## src/rtl/seq_div8_core_pkg.sv

```systemverilog
// Shared arithmetic-unit header: FSM state encoding and sign/magnitude helpers
// used by the sequential divider (and its multiplier sibling).
package seq_div8_core_pkg;

  localparam int unsigned MAX_W = 64;

  typedef logic [MAX_W-1:0] wide_t;

  typedef enum logic [1:0] {
    IDLE = 2'd0,
    CALC = 2'd1,
    FIX  = 2'd2
  } state_t;

  // Conditional two's-complement negate of a w-bit value held in a wide word.
  // Callers keep only the low w bits, so the most negative value maps onto
  // its own bit pattern, which is exactly its unsigned magnitude.
  function automatic wide_t f_abs_mag(input wide_t val, input int unsigned w, input logic sgn);
    logic neg;
    neg = sgn & val[w-1];
    return neg ? (~val + wide_t'(1)) : val;
  endfunction

  function automatic wide_t f_apply_sign(input wide_t mag, input logic neg);
    return neg ? (~mag + wide_t'(1)) : mag;
  endfunction

endpackage

```

## src/rtl/seq_div8_core_restore_step.sv

```systemverilog
// One radix-2 restoring division step: shift the remainder/dividend pair left,
// trial-subtract the divisor and keep the difference when no borrow occurs.
module div_restore_step #(
  parameter int unsigned WIDTH = 8
) (
  input  logic [WIDTH:0]   rem,
  input  logic [WIDTH-1:0] sr,
  input  logic [WIDTH-1:0] dvs,
  output logic [WIDTH:0]   rem_next,
  output logic [WIDTH-1:0] sr_next,
  output logic             q_bit
);

  logic [WIDTH+1:0] shifted;
  logic [WIDTH+1:0] diff;

  // The partial remainder never reaches 2^WIDTH, so the top bit of the shifted
  // value is always 0 and the top bit of the difference is the borrow.
  always_comb begin
    shifted  = {rem, sr[WIDTH-1]};
    diff     = shifted - (WIDTH+2)'(dvs);
    q_bit    = ~diff[WIDTH+1];
    rem_next = q_bit ? diff[WIDTH:0] : shifted[WIDTH:0];
    sr_next  = {sr[WIDTH-2:0], q_bit};
  end

endmodule

```

## src/rtl/seq_div8_core.sv

```systemverilog
// Iterative restoring divider with per-operand signedness; WIDTH steps in CALC,
// one sign-fixup cycle in FIX, then a single-cycle done pulse.
module seq_div8_core
  import seq_div8_core_pkg::*;
#(
  parameter int unsigned WIDTH = 8
) (
  input  logic             clk,
  input  logic             rst_n,
  input  logic             start,
  input  logic [WIDTH-1:0] dividend,
  input  logic [WIDTH-1:0] divisor,
  input  logic [1:0]       sign_mode,
  output logic [WIDTH-1:0] quotient,
  output logic [WIDTH-1:0] remainder,
  output logic             busy,
  output logic             done,
  output logic             div_by_zero
);

  localparam int unsigned CNT_W = $clog2(WIDTH + 1);

  state_t state, next_state;

  logic [WIDTH:0]     rem_q;
  logic [WIDTH-1:0]   sr_q;
  logic [WIDTH-1:0]   dvs_q;
  logic [WIDTH-1:0]   a_orig_q;
  logic [CNT_W-1:0]   cnt_q;
  logic               neg_a_q;
  logic               neg_b_q;
  logic               zero_div_q;

  logic [WIDTH:0]     rem_nx;
  logic [WIDTH-1:0]   sr_nx;
  logic               q_bit_nx;

  wide_t a_abs_w, b_abs_w, q_sgn_w, r_sgn_w;
  logic  unused_hi;

  always_comb begin
    a_abs_w = f_abs_mag(wide_t'(dividend), WIDTH, sign_mode[1]);
    b_abs_w = f_abs_mag(wide_t'(divisor),  WIDTH, sign_mode[0]);
    q_sgn_w = f_apply_sign(wide_t'(sr_q), neg_a_q ^ neg_b_q);
    r_sgn_w = f_apply_sign(wide_t'(rem_q[WIDTH-1:0]), neg_a_q);
  end

  assign unused_hi = ^{a_abs_w[MAX_W-1:WIDTH], b_abs_w[MAX_W-1:WIDTH],
                       q_sgn_w[MAX_W-1:WIDTH], r_sgn_w[MAX_W-1:WIDTH], q_bit_nx};

  div_restore_step #(.WIDTH(WIDTH)) u_step (
    .rem      (rem_q),
    .sr       (sr_q),
    .dvs      (dvs_q),
    .rem_next (rem_nx),
    .sr_next  (sr_nx),
    .q_bit    (q_bit_nx)
  );

  // NOTE: next_state gets a default before the case so no path leaves it
  // unassigned, which would otherwise infer a latch.
  always_comb begin
    next_state = state;
    unique case (state)
      IDLE:    if (start) next_state = CALC;
      CALC:    if (cnt_q == CNT_W'(1)) next_state = FIX;
      FIX:     next_state = IDLE;
      default: next_state = IDLE;
    endcase
  end

  assign busy = (state != IDLE);

  // NOTE: all state here uses non-blocking assignments so every register
  // samples the pre-edge values, independent of statement order.
  always_ff @(posedge clk) begin
    if (!rst_n) begin
      state       <= IDLE;
      rem_q       <= '0;
      sr_q        <= '0;
      dvs_q       <= '0;
      a_orig_q    <= '0;
      cnt_q       <= '0;
      neg_a_q     <= 1'b0;
      neg_b_q     <= 1'b0;
      zero_div_q  <= 1'b0;
      quotient    <= '0;
      remainder   <= '0;
      done        <= 1'b0;
      div_by_zero <= 1'b0;
    end else begin
      state <= next_state;
      done  <= 1'b0;
      unique case (state)
        IDLE: begin
          if (start) begin
            rem_q      <= '0;
            sr_q       <= a_abs_w[WIDTH-1:0];
            dvs_q      <= b_abs_w[WIDTH-1:0];
            a_orig_q   <= dividend;
            neg_a_q    <= sign_mode[1] & dividend[WIDTH-1];
            neg_b_q    <= sign_mode[0] & divisor[WIDTH-1];
            zero_div_q <= (divisor == '0);
            cnt_q      <= CNT_W'(WIDTH);
          end
        end
        CALC: begin
          rem_q <= rem_nx;
          sr_q  <= sr_nx;
          cnt_q <= cnt_q - CNT_W'(1);
        end
        FIX: begin
          // A zero divisor reports all-ones and hands the dividend back untouched.
          quotient    <= zero_div_q ? '1 : q_sgn_w[WIDTH-1:0];
          remainder   <= zero_div_q ? a_orig_q : r_sgn_w[WIDTH-1:0];
          div_by_zero <= zero_div_q;
          done        <= 1'b1;
        end
        default: ;
      endcase
    end
  end

endmodule

```

## config.mk

```make
export PLATFORM = ihp-sg13g2
export DESIGN_NAME = seq_div8_core
export DESIGN_NICKNAME = d
export VERILOG_FILES = /design/src/rtl/seq_div8_core_pkg.sv /design/src/rtl/seq_div8_core_restore_step.sv /design/src/rtl/seq_div8_core.sv
export SDC_FILE = /design/constraint.sdc
export NUM_CORES = 1
export LEC_CHECK = 0
export ABC_AREA = 1
export BUFFER_PORTS_ARGS = -buffer_cell sg13g2_buf_4
export CAP_MARGIN = 20
export CORE_MARGIN = 20
export CORE_UTILIZATION = 52
export CTS_CLUSTER_SIZE = 6
export DETAILED_ROUTE_END_ITERATION = 8
export GPL_ROUTABILITY_DRIVEN = 0
export GPL_TIMING_DRIVEN = 0
export MAX_ROUTING_LAYER = Metal4
export PLACE_DENSITY = 0.75
export SLEW_MARGIN = 20
export SYNTH_ARGS = -nofsm -noshare
export SYNTH_HDL_FRONTEND = slang
export SYNTH_SLANG_ARGS = --single-unit
```

## constraint.sdc

```tcl
create_clock -name clk -period 2.41 [get_ports clk]
set_input_delay 0.3615 -clock clk [delete_from_list [all_inputs] [get_ports clk]]
set_output_delay 0.3615 -clock clk [all_outputs]
set_load 0.1 [all_outputs]
```

==> key figures, run 1 <==
Route
  – Top layer in use: Metal4
  – Metal4 Wirelength: 585 um
  – Vias: 3114
  – DR WL Metal3: 5740 um
  – Drt first-iter violations: 240
  – Final WL: 12800 um
  – WL Metal2: 6510 um
  – Drt wl/cell: 23.4 um
  – DR vias/cell: 5.68
  – Drt drc: 0
  – Routed Antenna Nets: 0
  – 1st-pass router iterations: 4

Run
  – Max_cap viols: 0

Synthesis
  – Mux contribution to synthesized area: 0%
  – Synth warn: 1
  – Synth Cell Area: 0.00609 sq mm
  – Xor/xnor share of the synthesized area: 8.11%
  – Post-Syn Area per Cell: 14.7 sq um
  – Synth Register Bits: 60
  – Top post-synthesis cells by area: dfrbpq_1, xnor2_1, o21ai_1
  – Post-synthesis simple-gate area fraction: 17.7%
  – Synth Instances: 415
  – Synth cell types: 28
  – Seq/Total Area, Yosys: 48.3%
  – Share of the synthesized area in the top cell type: 48.3%
  – Largest area contributor in the netlist: dfrbpq_1
  – Main combinational cell family by area after synthesis: compound AO/OA/AOI/OAI gates
  – Compound-Gate Fraction of Synth Area: 18.9%

Setup path
  – R2r setup slk: 310 ps
  – R2r startpoint: rem_q[0]
  – Required time of the critical path: 2600 ps
  – Crit end category: flip-flop
  – Crit path max fanout: 8
  – Crit path launch type: flip-flop
  – Reg2reg end: rem_q[6]
  – R2r worst-path depth: 18
  – Worst Setup Path Type: flip-flop to flip-flop
  – CP arrival: 2290 ps

Clocking
  – Num CTS Buffers: 17
  – Skew-Pair Late Insertion Delay: 330 ps
  – Post-CTS setup buffer count: 0
  – H-Tree Depth: 4
  – CTS resizes: 0
  – CTS tree: done
  – Number of clock sinks: 60
  – Clk root buf: buf_4
  – Max clock buf depth: 2
  – Hold_buf cts: 0
  – Worst-path clk slew: 30 ps

Global routing
  – First-pass GRT wire length: 20200 um
  – Vias in the first global route: 3209
  – Remaining global-route overflow: 0
  – Overall routing resource usage: 11.6%
  – Initial antenna violation count: 0
  – Pin count of the biggest net entering global routing: 17

Timing
  – Setup TNS: 0 ps
  – Period utilization: 87.1%
  – FMAX: 0.476 GHz
  – Crit path time final: 2100 ps
  – Slew @ Worst Pin: 356 ps
  – Final Worst Setup Slack: 311 ps
  – Final hold violations: 0
  – Relative slew slack: 85.8%
  – Max-fanout violation count: 1
  – Setup Viol. Count Final: 0
  – Clk_skew: 2.51 ps
  – Hold WS: 214 ps
  – Slew Viols, Final: 0
  – RSZ-0062 raised after global routing: no

Cells and area
  – Nets: 567
  – Most frequent cells in the layout: dfrbpq_1, tiehi, nand2_1
  – Share of cells above drive strength 1: 13.0%
  – Synth-to-Final Area Change: 24.8%
  – Post-Layout Cell Count: 548
  – Final Util: 68.9%
  – Fill count: 559
  – Final Cell Area: 0.00760 sq mm
  – Diodes inserted: 0

Placement
  – Post-DP Area: 0.00718 sq mm
  – Port bufs: 39
  – Cells after DPL: 527
  – Worst slack at placement: 342 ps
  – HPWL Detailed: 10300 um

Power
  – Peak supply drop: 4.58 mV
  – Total power: 3.00 mW
  – Pleak: 255 nW
  – Cell Pwr Density: 394 mW/mm^2

Status
  – Status: finished with violations
  – Failing checks: fanout limit

Floorplan
  – Ports: 40
  – Num rows: 27
  – Die width: 148 um
  – Die ar.: 0.0220 sq mm
  – Initial cell density of the core: 55.2%
  – Core Region: 0.0110 sq mm
  – Die Height: 148 um
  – Well tap count: 0

Min path
  – Worst hold path stage count: 3
  – Min-delay src: dividend[4]
  – Worst min path class: input pin to flip-flop
  – WHS Endpoint: a_orig_q[4]
==> where the power goes <==
part / total [mW] / internal, mW / switching (mW)
Combinational: 0.656 / 0.252 / 0.404
Sequential: 1.55 / 1.48 / 0.0661
Clock: 0.793 / 0.504 / 0.288
Total: 3.00 / 2.24 / 0.759
==> cell type report <==
| type | instances | area, sq um | area share, % |
|---|---|---|---|
| flip-flops and latches | 60 | 2940 | 38.7 |
| multi-input cells | 287 | 2730 | 35.9 |
| repair buffers | 53 | 668 | 8.79 |
| tie cells | 60 | 435 | 5.73 |
| clock buffers | 17 | 392 | 5.16 |
| inverters | 54 | 303 | 3.99 |
| plain buffers | 13 | 111 | 1.46 |
| clock inverters | 4 | 21.8 | 0.287 |
==> layer usage <==
layer / GRT usage (%) / vias up
Metal1: - / 1632
Metal4: 0.403 / 0
Metal2: 21.0 / 1405
Metal3: 13.0 / 77
Metal5: - / -
==> cells by family (layout without fill, tap and decap cells) <==
logic type / count (synthesis) / in the layout
AND/OR/NAND/NOR: 132 / 132
AO/OA/AOI/OAI: 121 / 121
buffers and inverters: 67 / 141
flip-flops: 60 / 60
XOR/XNOR: 34 / 34
other: 1 / 60
==> registers in the layout, summed over array words and instances, names as in the netlist <==
| name | cells |
|---|---|
| a_orig_q | 8 |
| rem_q | 9 |
| done | 1 |
| neg_b_q | 1 |
| sr_q | 8 |
| remainder | 8 |
| div_by_zero | 1 |
| zero_div_q | 1 |
| state | 2 |
| quotient | 8 |
| neg_a_q | 1 |
| dvs_q | 8 |
| cnt_q | 4 |
==> Yosys cell counts <==
master and instances:
nor4_1 1, nor2_2 2, or3_1 1, nor3_1 7, nand2b_1 8, and2_1 1
a21oi_2 2, inv_4 1, buf_1 12, nand4_1 1, or2_1 1, nand2_2 7
a21oi_1 47, nand3_1 15, a21o_1 1, nand3b_1 2, nor2_1 23, inv_2 2
nor2b_1 4, tiehi 1, nand2_1 59, inv_1 51, xnor2_1 30, a22oi_1 23
buf_8 1, xor2_1 4, dfrbpq_1 60, o21ai_1 48
==> worst max-delay path, stage by stage (launching register included) <==
cell	delay [ps]
dfrbpq_1	300
nor2_2	90
o21ai_1	140
nand2_1	90
nand2_2	50
nand2_2	50
nand2_2	50
nand2_2	50
nand2_2	50
nand2_2	50
nand3_1	60
nand3_1	180
nand4_1	150
nand2_2	150
buf_8	120
buf_1	150
nand2_1	60
nand3_1	90
o21ai_1	70
==> how the worst max path moves through the flow <==
stage / slack, ps / cells past startpoint / endpoint / startpoint
floorplan: 910 / 18 / rem_q[5] / dvs_q[0]
global placement: 650 / 17 / rem_q[6] / rem_q[0]
detailed placement: 340 / 18 / rem_q[6] / rem_q[0]
CTS: 330 / 18 / rem_q[6] / rem_q[0]
global route: 140 / 18 / rem_q[6] / rem_q[0]
finish: 310 / 18 / rem_q[6] / rem_q[0]
(Power assumes the default switching activity.)
==> inputs of run 2 (changes only) <==
- BUFFER_PORTS_ARGS: -buffer_cell sg13g2_buf_4 -> -buffer_cell sg13g2_buf_2
==> run 2 against run 1 <==
  * The flow still finishes with violations (fanout limit)
  * Critical path depth rose by 1
  * Setup slack improved by 100 ps
  * Global-route usage is 0.19 points lower
  * Utilization shrank 1.9 points
  * Maximum frequency is 5.1% higher
  * Die area unchanged
  * Sequential share of layout area up 1.1 points
  * Non-clock buffer count unchanged
  * First-iteration DRC count decreased by 30%
  * Largest cell class unchanged
  * Highest routed layer unchanged
==> key figures, run 2 (synthesis results as in run 1) <==
Global routing
  – Layer with the highest usage: Metal2
  – Metal4 Use GR: 0.255% (-0.15 points)
  – Initial antenna violation count: 0 (unchanged)
  – Overall routing resource usage: 11.4% (-0.19 points)
  – Vias in the first global route: 3136 (-2.3%)
  – First-pass GRT wire length: 19800 um (-2.3%)
  – Metal2 usage: 20.2% (-0.81 points)
  – GRT Metal3 Usage: 13.2% (+0.24 points)
  – Pin count of the biggest net entering global routing: 17 (unchanged)
  – Remaining global-route overflow: 0 (unchanged)

Route
  – Drt first-iter violations: 168 (-30%)
  – Final WL: 12500 um (-2.4%)
  – Routed Antenna Nets: 0 (unchanged)
  – Vias: 3079 (-1.1%)
  – DR vias/cell: 5.62 (-1.1%)
  – 1st-pass router iterations: 4 (unchanged)
  – Drt drc: 0 (unchanged)
  – Drt wl/cell: 22.9 um (-2.4%)

Cells and area
  – Number of flip-flops in the largest register: 9 (unchanged)
  – Most frequent cells in the layout: dfrbpq_1, tiehi, nand2_1
  – Fill count: 571 (+2.1%)
  – Reg with most FFs: rem_q
  – Synth-to-Final Area Change: 21.3%
  – Diodes inserted: 0 (unchanged)
  – Nets: 567 (unchanged)
  – Share of cells above drive strength 1: 13.0% (unchanged)

Timing
  – Crit path time final: 2000 ps (-101 ps)
  – Hold WS: 215 ps (+1.60 ps)
  – Max-fanout violation count: 1 (unchanged)
  – FMAX: 0.501 GHz (+5.1%)
  – Slew @ Worst Pin: 346 ps (-10.1 ps)
  – RSZ-0062 raised after global routing: no
  – Slew Viols, Final: 0 (unchanged)
  – Setup Viol. Count Final: 0 (unchanged)
  – Final hold violations: 0 (unchanged)
  – Period utilization: 82.9% (-4.2 points)
  – Setup TNS: 0 ps (unchanged)
  – Clk_skew: 4.44 ps (+1.94 ps)
  – Relative slew slack: 86.2% (+0.40 points)

Setup path
  – Required time of the critical path: 2620 ps (+20 ps)
  – R2r setup slk: 410 ps (+100 ps)
  – Crit end category: flip-flop
  – Crit path launch type: flip-flop
  – Most used cell along the critical path: nand2_2
  – R2r startpoint: dvs_q[0]
  – Crit path max fanout: 8 (unchanged)
  – CP max stage cell: dfrbpq_1
  – Worst Setup Path Type: flip-flop to flip-flop
  – CP peak stage delay: 250 ps (-50 ps)
  – CP arrival: 2210 ps (-80 ps)
  – Worst-path cell chain: inv_4 > nor2_2 > o21ai_1 > nand2_1 > nand2_2 > nand2_2 > nand2_2 > nand2_2 > nand2_2 > nand2_2 > nand3_1 > nand3_1 > nand4_1 > nand2_2 > buf_8 > buf_1 > nand2_1 > nand3_1 > o21ai_1
  – Crit path from: dvs_q[0]

Clocking
  – Worst-path clk slew: 30 ps (about the same)
  – Hold_buf cts: 0 (unchanged)
  – Num CTS Buffers: 17 (unchanged)
  – CTS tree: done
  – H-Tree Depth: 4 (unchanged)
  – Number of clock sinks: 60 (unchanged)
  – Post-CTS setup buffer count: 0 (unchanged)
  – Skew-Pair Late Insertion Delay: 340 ps (about the same)
  – CTS resizes: 0 (unchanged)
  – Max clock buf depth: 2 (unchanged)
  – Clk root buf: buf_4

Placement
  – Port bufs: 39 (unchanged)
  – HPWL Detailed: 10100 um (-2.2%)

Floorplan
  – Initial cell density of the core: 55.2% (unchanged)
  – Well tap count: 0 (unchanged)
  – Die ar.: 0.0220 sq mm (unchanged)
  – Die Height: 148 um (unchanged)
  – Ports: 40 (unchanged)
  – Die width: 148 um (unchanged)
  – Num rows: 27 (unchanged)
  – Core Region: 0.0110 sq mm (unchanged)

Power
  – Peak supply drop: 8.57 mV (+87%)
  – Pleak: 263 nW (+3.0%)
  – Cell Pwr Density: 402 mW/mm^2 (+1.9%)

Run
  – Max_cap viols: 0 (unchanged)

Status
  – Status: finished with violations
  – Failing checks: fanout limit

Min path
  – Worst min path class: input pin to flip-flop
  – Min-delay src: divisor[7]
run 2: cell count changes in the layout (fill, tap and decap cells not counted):
cell   previous run  this run
buf_2             0        39
buf_4            40         1
run 2: metrics by stage:
step | instances | power (mW) | setup WS [ps] | utilization [%] | instance area (sq um)
2_1_floorplan | 474 | 2.03 | 908 | - | 6520
3_3_place_gp | 513 | 2.14 | 664 | 62.3 | 6870
3_5_place_dp | 527 | 2.19 | 422 | 63.2 | 6970
4_1_cts | 548 | 2.98 | 423 | 67.0 | 7380
5_1_grt | 548 | 3.10 | 215 | 67.0 | 7380
6_report | 548 | 2.97 | 412 | 67.0 | 7380
run 2: area by class of cell:
type,count,area (sq um),area share [%]
flip-flops and latches,60,2940,39.8
multi-input cells,287,2730,36.9
repair buffers,53,455,6.17
tie cells,60,435,5.90
clock buffers,17,392,5.31
inverters,54,303,4.10
plain buffers,13,111,1.50
clock inverters,4,21.8,0.295
run 2: metal layers:
layer / part of all wire (%) / routed length [um]
Metal2: 50 / 6290
Metal5: 0 / 0
Metal3: 45 / 5630
Metal4: 4.8 / 606
run 2: critical path, delay by kind of cell (launching register included):
family | cells | cell delay [ps]
AOI/OAI and AO/OA | 2 | 170
DFF | 1 | 250
and+or+nand+nor | 14 | 1130
buffers and inverters | 3 | 310
run 2: path summary, 6_finish.rpt:
| path | to | cells after the start |
|---|---|---|
| worst max-delay path | rem_q[6] | 19 |
| worst min-delay path | dvs_q[7] | 3 |
| worst max register to register | rem_q[6] | 19 |
| worst min register to register | a_orig_q[7] | 2 |
run 2: power breakdown:
group / switching, mW / internal [mW]
combinational: 0.388 / 0.242
sequential: 0.0634 / 1.48
clock: 0.290 / 0.505
==> inputs of run 3 (changes only) <==
- clock period: 2.41 -> 2 ns (I/O delays scaled with it)
==> run 3 against run 2 <==
  * The flow still finishes with violations (fanout limit)
  * Wire length increased by 0.69%
  * Clock skew hardly changed
  * Final area increased by 0.49%
  * Sequential power rose by 21%
  * Critical endpoint unchanged
  * Largest power group unchanged
  * Highest routed layer unchanged
==> key figures, run 3 (synthesis results as in run 1) <==
Status
  – Status: finished with violations
  – Failing checks: fanout limit

Setup path
  – R2r startpoint: sr_q[7]
  – Required time of the critical path: 2210 ps (-410 ps)
  – R2r setup slk: 220 ps (-200 ps)
  – R2r worst-path depth: 19 (unchanged)
  – Crit path from: sr_q[7]
  – Crit path max fanout: 8 (unchanged)
  – CP arrival: 1990 ps (-220 ps)
  – Reg2reg end: rem_q[6]
  – Critical Path End: rem_q[6]
  – Crit path launch type: flip-flop
  – Crit end category: flip-flop
  – Worst Setup Path Type: flip-flop to flip-flop

Global routing
  – Initial antenna violation count: 0 (unchanged)
  – First-pass GRT wire length: 19800 um (unchanged)
  – Pin count of the biggest net entering global routing: 17 (unchanged)
  – Vias in the first global route: 3136 (unchanged)
  – Remaining global-route overflow: 0 (unchanged)
  – Overall routing resource usage: 11.4% (unchanged)

Clocking
  – CTS tree: done
  – Max clock buf depth: 2 (unchanged)
  – Number of clock sinks: 60 (unchanged)
  – Hold_buf cts: 0 (unchanged)
  – H-Tree Depth: 4 (unchanged)
  – Clk root buf: buf_4
  – Num CTS Buffers: 17 (unchanged)
  – Worst-path clk slew: 30 ps (about the same)
  – Skew-Pair Late Insertion Delay: 330 ps (about the same)

Timing
  – FMAX: 0.560 GHz (+12%)
  – Slew @ Worst Pin: 344 ps (-1.75 ps)
  – Final hold violations: 0 (unchanged)
  – RSZ-0062 raised after global routing: no
  – Crit path time final: 1780 ps (-213 ps)
  – Period utilization: 89.2% (+6.3 points)
  – Setup TNS: 0 ps (unchanged)
  – Clk_skew: 4.22 ps (-0.220 ps)
  – Relative slew slack: 86.3% (about the same)
  – Setup Viol. Count Final: 0 (unchanged)
  – Slew Viols, Final: 0 (unchanged)
  – Max-fanout violation count: 1 (unchanged)
  – Final Worst Setup Slack: 215 ps (-197 ps)

Cells and area
  – Final Util: 67.3% (+0.33 points)
  – Nets: 571 (+0.71%)
  – Synth-to-Final Area Change: 21.9%
  – Post-Layout Cell Count: 552 (+0.73%)
  – Commonest non-fill, non-tap cell in the layout: tiehi
  – Most frequent cells in the layout: tiehi, nand2_1, dfrbpq_1
  – Share of cells above drive strength 1: 13.6% (+0.63 points)
  – Diodes inserted: 0 (unchanged)
  – Number of flip-flops in the largest register: 9 (unchanged)
  – Reg with most FFs: rem_q
  – Fill count: 569 (-0.35%)
  – Final Cell Area: 0.00742 sq mm (+0.49%)

Placement
  – Post-DP Area: 0.00697 sq mm (unchanged)
  – Cells after DPL: 527 (unchanged)
  – HPWL Detailed: 10100 um (unchanged)
  – Port bufs: 39 (unchanged)
  – Worst slack at placement: 12.4 ps (-410 ps)

Floorplan
  – Die Height: 148 um (unchanged)
  – Num rows: 27 (unchanged)
  – Ports: 40 (unchanged)
  – Initial cell density of the core: 55.2% (unchanged)
  – Die width: 148 um (unchanged)
  – Core Region: 0.0110 sq mm (unchanged)
  – Well tap count: 0 (unchanged)
  – Die ar.: 0.0220 sq mm (unchanged)

Min path
  – Worst min path class: input pin to flip-flop

Route
  – DR vias/cell: 5.59 (-0.43%)
  – 1st-pass router iterations: 4 (unchanged)
  – WL Metal2: 6320 um (+0.48%)
  – Drt first-iter violations: 167 (-0.60%)
  – DR WL Metal3: 5650 um (+0.23%)
  – Routed Antenna Nets: 0 (unchanged)
  – Metal4 Wirelength: 649 um (+7.1%)
  – Drt wl/cell: 22.9 um (about the same)
  – Vias: 3088 (+0.29%)
  – Final WL: 12600 um (+0.69%)
  – Drt drc: 0 (unchanged)

Power
  – Combinational fraction of design power: 21.9% (+0.7 points)
  – P_sw: 0.903 mW (+22%)
  – Clock power share: 26.5% (-0.2 points)
  – Switching part of the total power: 25.0% (+0.052 points)
  – Peak supply drop: 11.5 mV (+34%)
  – Flop pwr share: 51.7% (-0.3 points)
  – Pleak: 261 nW (-0.77%)
  – Cell Pwr Density: 486 mW/mm^2 (+21%)
  – Internal Power: 2.71 mW (+21%)

Run
  – Max_cap viols: 0 (unchanged)
-- run 3: power by group through the flow --
stage / combinational (mW) / clock [mW] / sequential (mW)
finish: 0.790 / 0.955 / 1.86
global route: 0.869 / 1.03 / 1.87
CTS: 0.757 / 0.973 / 1.86
detailed placement: 0.754 / 0 / 1.88
global placement: 0.708 / 0 / 1.88
floorplan: 0.572 / 0 / 1.87
-- run 3: area by class of cell --
class	count	area, sq um	area share [%]
tie cells	60	435	5.87
clock inverters	4	21.8	0.293
clock buffers	17	392	5.28
inverters	54	303	4.08
multi-input cells	287	2730	36.7
repair buffers	57	486	6.55
plain buffers	13	111	1.49
flip-flops and latches	60	2940	39.7
-- run 3: how the worst min path moves through the flow --
stage	endpoint	from	cells after the start	slack, ps
6_report	dvs_q[7]	divisor[7]	3	150
5_1_grt	dvs_q[7]	divisor[7]	3	140
4_1_cts	dvs_q[7]	divisor[7]	3	140
3_5_place_dp	a_orig_q[7]	a_orig_q[7]	2	280
3_3_place_gp	a_orig_q[0]	a_orig_q[0]	2	280
2_1_floorplan	a_orig_q[7]	a_orig_q[7]	2	270
-- run 3: metal layers --
| layer | vias to the layer above | global-route usage (%) | share of wire (%) |
|---|---|---|---|
| Metal5 | - | - | 0 |
| Metal4 | 0 | 0.255 | 5.1 |
| Metal3 | 96 | 13.2 | 45 |
| Metal2 | 1346 | 20.2 | 50 |
| Metal1 | 1646 | - | - |
-- run 3: repair_timing --
item	4_1_cts	5_1_grt
resized for setup	0	4
setup buffers	0	4
setup endpoints to repair	0	6
-- run 3: critical path: stages (launching register included) --
cell	delay, ps
dfrbpq_1	220
nor2_2	70
o21ai_1	140
nand2_1	90
nand2_2	60
nand2_2	50
nand2_2	50
nand2_2	50
nand2_2	40
nand2_2	50
nand3_1	50
nand3_1	150
nand3_1	70
nand2_1	100
nand2_2	60
buf_8	80
buf_2	120
nand2_1	80
nand3_1	50
o21ai_1	70
-- run 3: metrics by stage --
stage,hold slack (ps),power (mW)
floorplan,266,2.44
global placement,277,2.58
detailed placement,283,2.63
CTS,138,3.59
global route,137,3.77
finish,154,3.61
